**config.mk**
```make
export PLATFORM = asap7
export DESIGN_NAME = clause_cell_n
export DESIGN_NICKNAME = d
export VERILOG_FILES = /design/src/rtl/clause_cell_n.sv
export SDC_FILE = /design/constraint.sdc
export NUM_CORES = 1
export LEC_CHECK = 0
export ABC_CLOCK_PERIOD_IN_PS = 270
export BUFFER_PORTS_ARGS = -buffer_cell BUFx2_ASAP7_75t_R
export CORE_ASPECT_RATIO = 0.7
export CORE_MARGIN = 0.75
export CORE_UTILIZATION = 58
export CORNER = BC
export DETAILED_ROUTE_END_ITERATION = 16
export PLACE_DENSITY_LB_ADDON = 0.2
export SYNTH_ARGS = -nofsm -noshare
export SYNTH_HDL_FRONTEND = slang
export SYNTH_SLANG_ARGS = --single-unit
```
**constraint.sdc**
```tcl
# times in ps, capacitances in fF
create_clock -name clk -period 270 [get_ports clk]
set_input_delay 13.5 -clock clk [delete_from_list [all_inputs] [get_ports clk]]
set_output_delay 13.5 -clock clk [all_outputs]
set_load 2 [all_outputs]
```
**src/rtl/clause_cell_n.sv**
```systemverilog
// clause_cell_n: one clause of NUM_LIT literal slots. Each evaluation takes a
// snapshot of the variable values and then scans them one slot per cycle. The
// result is whether the clause is satisfied, whether it is in conflict, and a
// saturating count of free literals. When exactly one literal is free and none
// is true, the cell holds a unit implication for that literal.
//
// state | meaning
// ------+------------------------------------------------------------------
// IDLE  | waiting; wr_i loads polarities, eval_i snapshots vars and starts
// SCAN  | one slot per cycle; wr_i aborts the scan and reloads polarities
// DONE  | commit results and the implication, pulse done_o, back to IDLE
module clause_cell_n #(
   parameter int NUM_LIT = 8,
   parameter int CNT_W   = 2,
   parameter int IDX_W   = $clog2(NUM_LIT)
) (
   input  logic                   clk,
   input  logic                   rst,
   input  logic                   wr_i,
   input  logic [2*NUM_LIT-1:0]   lit_i,
   input  logic [2*NUM_LIT-1:0]   var_value_i,
   input  logic                   eval_i,
   input  logic                   imp_drv_i,
   output logic                   busy_o,
   output logic                   done_o,
   output logic [CNT_W-1:0]       freelitcnt_o,
   output logic                   clausesat_o,
   output logic                   conflict_o,
   output logic [NUM_LIT-1:0]     imp_valid_o,
   output logic [2*NUM_LIT-1:0]   imp_value_o
);

   typedef enum logic [1:0] {
      IDLE = 2'd0,
      SCAN = 2'd1,
      DONE = 2'd2
   } state_t;

   // Value of the literal in the slot currently under the scan pointer.
   typedef enum logic [2:0] {
      LS_ABSENT   = 3'd0,
      LS_FREE     = 3'd1,
      LS_TRUE     = 3'd2,
      LS_FALSE    = 3'd3,
      LS_CONFLICT = 3'd4
   } lit_state_t;

   localparam logic [1:0]       POL_NEG  = 2'b01;
   localparam logic [1:0]       POL_POS  = 2'b10;
   localparam logic [1:0]       VAR_FREE = 2'b00;
   localparam logic [1:0]       VAR_F    = 2'b01;
   localparam logic [1:0]       VAR_T    = 2'b10;
   localparam logic [1:0]       VAR_CFL  = 2'b11;
   localparam logic [IDX_W-1:0] IDX_LAST = IDX_W'(NUM_LIT - 1);
   localparam logic [CNT_W-1:0] CNT_MAX  = {CNT_W{1'b1}};

   state_t                       state_q;
   logic [NUM_LIT-1:0][1:0]      lit_q;
   logic [NUM_LIT-1:0][1:0]      var_q;
   logic [IDX_W-1:0]             idx_q;

   // Scan accumulators.
   logic [CNT_W-1:0]             cnt_q;
   logic                         sat_q;
   logic                         cfl_q;
   logic                         any_free_q;
   logic                         multi_free_q;
   logic [IDX_W-1:0]             first_free_q;

   // Registered results.
   logic                         busy_q;
   logic                         done_q;
   logic [CNT_W-1:0]             freelitcnt_q;
   logic                         clausesat_q;
   logic                         conflict_q;
   logic [NUM_LIT-1:0]           imp_valid_q;
   logic [NUM_LIT-1:0][1:0]      imp_value_q;

   logic [1:0]                   slot_pol;
   logic [1:0]                   slot_var;
   logic                         slot_present;
   lit_state_t                   slot_st;

   // Classify the literal at the scan pointer; reserved polarity 11 is absent.
   always_comb begin
      slot_pol     = lit_q[idx_q];
      slot_var     = var_q[idx_q];
      slot_present = (slot_pol == POL_POS) || (slot_pol == POL_NEG);
      slot_st      = LS_ABSENT;
      if (slot_present) begin
         case (slot_var)
            VAR_FREE: slot_st = LS_FREE;
            VAR_CFL:  slot_st = LS_CONFLICT;
            VAR_T:    slot_st = (slot_pol == POL_POS) ? LS_TRUE : LS_FALSE;
            VAR_F:    slot_st = (slot_pol == POL_NEG) ? LS_TRUE : LS_FALSE;
            default:  slot_st = LS_ABSENT;
         endcase
      end
   end

   // Sequencer: polarity store, snapshot, slot scan and result commit.
   always_ff @(posedge clk) begin
      if (rst) begin
         state_q      <= IDLE;
         lit_q        <= '0;
         var_q        <= '0;
         idx_q        <= '0;
         cnt_q        <= '0;
         sat_q        <= 1'b0;
         cfl_q        <= 1'b0;
         any_free_q   <= 1'b0;
         multi_free_q <= 1'b0;
         first_free_q <= '0;
         busy_q       <= 1'b0;
         done_q       <= 1'b0;
         freelitcnt_q <= '0;
         clausesat_q  <= 1'b0;
         conflict_q   <= 1'b0;
         imp_valid_q  <= '0;
         imp_value_q  <= '0;
      end else begin
         done_q <= 1'b0;
         case (state_q)
            IDLE: begin
               if (wr_i) begin
                  // A write in the same cycle as eval_i wins; eval_i is dropped.
                  lit_q <= lit_i;
               end else if (eval_i) begin
                  var_q        <= var_value_i;
                  idx_q        <= '0;
                  cnt_q        <= '0;
                  sat_q        <= 1'b0;
                  cfl_q        <= 1'b0;
                  any_free_q   <= 1'b0;
                  multi_free_q <= 1'b0;
                  first_free_q <= '0;
                  freelitcnt_q <= '0;
                  clausesat_q  <= 1'b0;
                  conflict_q   <= 1'b0;
                  imp_valid_q  <= '0;
                  imp_value_q  <= '0;
                  busy_q       <= 1'b1;
                  state_q      <= SCAN;
               end
            end

            SCAN: begin
               if (wr_i) begin
                  // Abort: results were cleared on acceptance and stay cleared.
                  lit_q   <= lit_i;
                  busy_q  <= 1'b0;
                  state_q <= IDLE;
               end else begin
                  case (slot_st)
                     LS_FREE: begin
                        if (cnt_q != CNT_MAX) begin
                           cnt_q <= cnt_q + CNT_W'(1);
                        end
                        if (!any_free_q) begin
                           any_free_q   <= 1'b1;
                           first_free_q <= idx_q;
                        end else begin
                           // Tracked apart from cnt_q so a narrow counter that
                           // saturates at 1 cannot fake a unit clause.
                           multi_free_q <= 1'b1;
                        end
                     end
                     LS_TRUE:     sat_q <= 1'b1;
                     LS_CONFLICT: cfl_q <= 1'b1;
                     default: ;
                  endcase
                  if (idx_q == IDX_LAST) begin
                     busy_q  <= 1'b0;
                     state_q <= DONE;
                  end else begin
                     idx_q <= idx_q + IDX_W'(1);
                  end
               end
            end

            DONE: begin
               done_q       <= 1'b1;
               freelitcnt_q <= cnt_q;
               clausesat_q  <= sat_q;
               conflict_q   <= cfl_q || (!sat_q && !any_free_q);
               if (!sat_q && !cfl_q && any_free_q && !multi_free_q) begin
                  imp_valid_q[first_free_q] <= 1'b1;
                  imp_value_q[first_free_q] <=
                     (lit_q[first_free_q] == POL_POS) ? VAR_T : VAR_F;
               end
               if (wr_i) begin
                  lit_q <= lit_i;
               end
               state_q <= IDLE;
            end

            default: begin
               busy_q  <= 1'b0;
               state_q <= IDLE;
            end
         endcase
      end
   end

   assign busy_o       = busy_q;
   assign done_o       = done_q;
   assign freelitcnt_o = freelitcnt_q;
   assign clausesat_o  = clausesat_q;
   assign conflict_o   = conflict_q;

   // The implication is held internally and only driven while imp_drv_i is high.
   assign imp_valid_o  = imp_valid_q & {NUM_LIT{imp_drv_i}};
   assign imp_value_o  = imp_value_q & {(2*NUM_LIT){imp_drv_i}};

endmodule

```
==> results of run 1 <==
-- layer usage --
metal	wire [um]	global-route usage	vias to the layer above
M7	0	0	-
M6	0	0	0
M5	30	0.02948	0
M4	126	0.03489	54
M3	488	0.1985	306
M2	458	0.2652	2309
M1	-	-	1808
-- layout make-up --
type,count,area [sq um]
clock inverters,2,0.1458
repair buffers,142,10.60
fillers,505,26.81
inverters,49,2.187
multi-input cells,305,30.28
clock buffers,14,1.852
flip-flops and latches,76,22.16
well taps,60,1.750
-- cell usage after synthesis, types with 2 or more instances --
cell	count
OA22x2	8
OR3x1	23
NOR2x1	10
AO32x2	3
NOR3x1	2
AND5x1	2
AO21x1	26
OA211x2	34
AND4x1	4
INVx1	47
AND2x4	2
AO32x1	7
OR4x1	6
BUFx2	22
AND3x1	19
DFFHQNx1	76
OA21x2	21
BUFx6f	3
OR2x2	5
AND2x2	58
OAI21x1	6
AOI21x1	9
NAND2x1	52
BUFx3	3
-- stage by stage --
stage / total power, mW / setup slack (ps) / utilization / hold slack [ps] / instances
floorplan: 0.5687 / 48.18 / - / 17.16 / 458
global placement: 0.5879 / 44.93 / 0.6483 / 32.43 / 565
detailed placement: 0.5889 / 41.51 / 0.6483 / 32.55 / 565
CTS: 0.9223 / 43.98 / 0.7201 / 1.946 / 648
global route: 0.9424 / 36.09 / 0.7201 / 3.624 / 648
finish: 0.9215 / 41.67 / 0.7201 / 3.870 / 648
-- worst max path at each step --
| stage | startpoint | end | slack, ps | depth (start not counted) |
|---|---|---|---|---|
| 2_1_floorplan | idx_q[0]$_SDFFE_PP0P_ | first_free_q[1]$_SDFFE_PP0P_ | 48 | 8 |
| 3_3_place_gp | idx_q[0]$_SDFFE_PP0P_ | first_free_q[2]$_SDFFE_PP0P_ | 45 | 8 |
| 3_5_place_dp | idx_q[0]$_SDFFE_PP0P_ | first_free_q[0]$_SDFFE_PP0P_ | 42 | 8 |
| 4_1_cts | idx_q[0]$_SDFFE_PP0P_ | first_free_q[0]$_SDFFE_PP0P_ | 44 | 8 |
| 5_1_grt | idx_q[2]$_SDFFE_PP0P_ | first_free_q[0]$_SDFFE_PP0P_ | 36 | 7 |
| 6_report | idx_q[2]$_SDFFE_PP0P_ | first_free_q[0]$_SDFFE_PP0P_ | 42 | 7 |
-- state kept, by name, indices dropped and copies added, names as in the netlist, 2 cells and up --
register and count:
idx_q 3, state_q 2, freelitcnt_o 2, imp_valid_q 8, first_free_q 3, imp_value_q 16
var_q 16, lit_q 16, cnt_q 2
-- logic make-up (layout without fill, tap and decap cells) --
logic type | after synthesis | in the layout | synth area share
AO/OA/AOI/OAI | 119 | 119 | 0.2351
flip-flops | 76 | 76 | 0.3892
AND/OR/NAND/NOR | 185 | 185 | 0.2937
buffers and inverters | 77 | 207 | 0.07887
XOR/XNOR | 1 | 1 | 0.003073
-- worst max-delay path: cells and delay by family, from the launching register on --
| kind | cells | cell delay, ps |
|---|---|---|
| AO/OA/AOI/OAI | 2 | 44 |
| buffers and inverters | 1 | 20 |
| flip-flops | 1 | 55 |
| AND/OR/NAND/NOR | 4 | 97 |
-- timing repair --
action | in CTS | in global routing
setup buffers | 0 | 0
hold buffers | 67 | 0
hold endpoints to repair | 43 | 0
-- power breakdown --
group	internal, mW	leakage, nW	switching [mW]
Clock	0.175	1.64	0.150
Combinational	0.0791	31.6	0.0646
Sequential	0.439	12.4	0.0135
Total	0.694	45.6	0.228
==> results_dict.tcl, run 1 <==
set metrics [dict create \
    cap_violations 0 \
    yosysUniqueCellTypes 34 \
    power_density_nw_per_um2 13360 \
    holdPathEnd "sat_q$_SDFFE_PP0P_" \
    period_share 0.8457 \
    crit_chain "INVx1 > OR2x2 > OA22x2 > AND2x2 > AND3x2 > AND4x1 > AO32x2" \
    fin_area_sq_um 68.98 \
    hp-start "eval_i" \
    grt_pass1_wl_um 1829 \
    cp_data_required_time_ps 309 \
    yosys.area.top_type "DFFHQNx1" \
    cp_slowest_cell "DFFHQNx1" \
    min_path_cells 4 \
    ant_nets 0 \
    critPathKind "reg -> reg" \
    crit_path_start_kind "flip-flop" \
    postCtsResizedCells 0 \
    endpoint_kind "flip-flop" \
    wl_per_cell_um 1.704 \
    netlist_area_sq_um 56.94 \
    placed_area_sq_um 62.10 \
    htree_levels 3 \
    cts_made_buffers 9 \
    num_vias 4477 \
    via_per_inst 6.909 \
    area_growth_pct 21.15 \
    io_pins 67 \
    synth_seq_cells 76 \
    setup_tns_ps 0 \
    finalHoldViolations 0 \
    syn_nets 495 \
    clock_path_buffers 2 \
    fin_crit_ps 228.3 \
    mostFrequentLayoutCell "BUFx2" \
    wirelength_um 1104 \
    vdd_drop_max_uv 3699 \
    rrSetupSlack_ps 42 \
    slew-limit-headroom 0.7617 \
    clock_latency_ps 48 \
    synthFlopType "DFFHQNx1" \
    start_util 0.5944 \
    synthCells 458 \
    skew_ps 3.566 \
    yosysTopAreaCellShare 0.3892 \
    grt_usage 0.1079 \
    cp.arrival_ps 268 \
    drv_slew 0 \
    drcViolationCount 0 \
    p_leak_nw 45.63 \
    die-area_sq_um 130.6 \
    antenna_cells 0 \
    cts_tree "done" \
    max_freq_mhz 4380 \
    die_y_um 9.789 \
    die_x_um 13.34 \
    placement_rows 30 \
    ys_seq_area_frac 0.3892 \
    grt_max_degree 47 \
    path_max_fanout 7 \
    status "complete, no violations" \
    layout-drive-gt1-share 0.5017 \
    max_stage_delay_ps 55 \
    reg2reg_depth 7 \
    nets 620 \
    rsz0062_at_grt "false" \
    setup_viol 0 \
    drt_iter0_drc 161 \
    synthTopCellsByArea "DFFHQNx1 (39%), AND2x2 (8.9%), NAND2x1 (8.0%)" \
    async_flop_share 0 \
    hold_class "in -> reg" \
    clkSinkCount 76 \
    yosys_warnings 1 \
    tightest_slew_ps 76.25 \
    grt_pass1_vias 4126 \
    gp_congestion 0.5706 \
    layout_common_cells "BUFx2 (135), DFFHQNx1 (76), AND2x2 (58)" \
    root_buffer "BUFx4" \
    dr.pass1.iters 3 \
    grt_remaining_overflow 0 \
    clkTransAtPathRegs_ps 19 \
    core_area_sq_um 95.79 \
    syn_avg_cell_area_sq_um 0.1243 \
    numPortBuffers 66 \
    regToRegEndpoint "first_free_q[0]$_SDFFE_PP0P_" \
    rr_startpoint "idx_q[2]$_SDFFE_PP0P_" \
    hpwl_um 774.2 \
]
(Power assumes the default switching activity.)
==> run 2: changes to the inputs <==
- ABC_CLOCK_PERIOD_IN_PS: 270 -> 230
- clock period: 270 -> 230 ps (I/O delays scaled with it)
==> run 2 against run 1 <==
Effect of this change: wire length grew 0.54%; utilization grew 1.1 points; largest cell class unchanged; via count is 1.9% lower; die area is the same; global-route usage shrank 0.085 points; worst hold slack lost 1.0 ps; final cell count increased by 1.4%; sequential power up 17%; worst setup slack worse by 33 ps; non-clock buffer count up 9; critical path type unchanged; maximum frequency up 3.1%; flip-flop and latch count stayed put.
==> results_dict.tcl, run 2 (synthesis results as in run 1) <==
set metrics [dict create \
    cts_made_buffers 9 \
    final_cell_count_no_fill 657 \
    dr.pass1.iters 4 \
    path_max_fanout 14 \
    max_freq_mhz 4517 \
    clock_path_buffers 2 \
    cap_violations 0 \
    rsz0062_at_grt "false" \
    placement_rows 30 \
    gp_congestion 0.5687 \
    postCtsResizedCells 0 \
    via_per_inst 6.682 \
    grt_usage 0.1070 \
    grt_pass1_wl_um 1823 \
    setup_tns_ps 0 \
    fin_total_pwr_mw 1.106 \
    fill_cells 504 \
    finalHoldViolations 0 \
    die_y_um 9.789 \
    start_util 0.5944 \
    place_inst 574 \
    numPortBuffers 66 \
    mostFrequentLayoutCell "BUFx2" \
    antenna_cells 0 \
    wirelength_um 1110 \
    layout-drive-gt1-share 0.5092 \
    htree_levels 3 \
    fin_area_sq_um 70.01 \
    clkTransAtPathRegs_ps 19 \
    critPathKind "reg -> reg" \
    worst_hold_slack_ps 2.852 \
    reg2reg_depth 8 \
    vdd_drop_max_uv 4824 \
    root_buffer "BUFx4" \
    hpwl_um 780 \
    drcViolationCount 0 \
    num_vias 4390 \
    largestRegisters "imp_value_q x16, lit_q x16, var_q x16" \
    power_density_nw_per_um2 15800 \
    cp.arrival_ps 260 \
    die-area_sq_um 130.6 \
    placed_area_sq_um 63.00 \
    die_x_um 13.34 \
    core_area_sq_um 95.79 \
    area_growth_pct 22.97 \
    status "complete, no violations" \
    crit_path_start_kind "flip-flop" \
    grt_pass1_vias 4205 \
    min_path_cells 4 \
    clock_latency_ps 47 \
    setup_viol 0 \
    nets 629 \
    drt_iter0_drc 141 \
    skew_ps 2.931 \
    ant_nets 0 \
    wl_per_cell_um 1.689 \
    cts_tree "done" \
    layout_common_cells "BUFx2 (133), DFFHQNx1 (76), AND2x2 (58)" \
    grt_max_degree 33 \
    period_share 0.9625 \
    slew-limit-headroom 0.8019 \
    io_pins 67 \
    p_leak_nw 46.90 \
    endpoint_kind "flip-flop" \
    tightest_slew_ps 63.39 \
    clkSinkCount 76 \
    grt_remaining_overflow 0 \
    cp_data_required_time_ps 269 \
    fin_crit_ps 221.4 \
    drv_slew 0 \
    hold_class "in -> reg" \
]
## run 2: changes by cell type in the layout (fill, tap and decap cells not counted), sizes merged
cell,previous run,this run
BUF,156,166
INV,51,50
## run 2: per-stage QoR
stage / setup WS (ps) / util
floorplan: 8.175 / -
global placement: 10.91 / 0.6577
detailed placement: 10.52 / 0.6577
CTS: 12.02 / 0.7309
global route: 4.007 / 0.7309
finish: 8.622 / 0.7309
## run 2: repair_timing
item | 4_1_cts | 5_1_grt
hold buffers | 67 | 0
setup endpoints to repair | 0 | 0
setup buffers | 0 | 0
endpoints found under the hold margin | 46 | 0
## run 2: final timing paths
| path | slack (ps) | startpoint | end |
|---|---|---|---|
| max | 9 | idx_q[0]$_SDFFE_PP0P_ | first_free_q[2]$_SDFFE_PP0P_ |
| min | 3 | rst | any_free_q$_SDFFE_PP0P_ |
| max reg2reg | 9 | idx_q[0]$_SDFFE_PP0P_ | first_free_q[2]$_SDFFE_PP0P_ |
| min reg2reg | 36 | clausesat_o$_SDFFE_PP0P_ | clausesat_o$_SDFFE_PP0P_ |
## run 2: layout make-up
| cell class | instances | area, sq um | area share |
|---|---|---|---|
| multi-input combinational | 305 | 30.28 | 0.4325 |
| clock buffer | 15 | 2.056 | 0.02936 |
| inverter | 49 | 2.187 | 0.03124 |
| clock inverter | 1 | 0.07290 | 0.001041 |
| sequential | 76 | 22.16 | 0.3165 |
| tap | 60 | 1.750 | 0.02499 |
| timing repair buffer | 151 | 11.50 | 0.1643 |
## run 2: critical path, cell delays in order, from the launching register on
cell and delay, ps:
DFFHQNx1 49, BUFx6f 20, AND2x2 17, AO21x1 12, OA22x2 18, AND2x2 17, AND3x2 25, AND4x1 27
AO32x2 24
## run 2: layer usage
layer,wire (um),vias up,track usage
M7,0,-,0
M6,0,0,0
M5,27,0,0.02915
M4,99,48,0.03183
M3,503,231,0.1982
M2,480,2286,0.2639
M1,-,1825,-
## run 2: where the power goes
| group | total, mW | internal, mW | switching, mW |
|---|---|---|---|
| clock | 0.400 | 0.224 | 0.176 |
| combinational | 0.176 | 0.0981 | 0.0779 |
| sequential | 0.531 | 0.515 | 0.0152 |
| total | 1.11 | 0.837 | 0.269 |
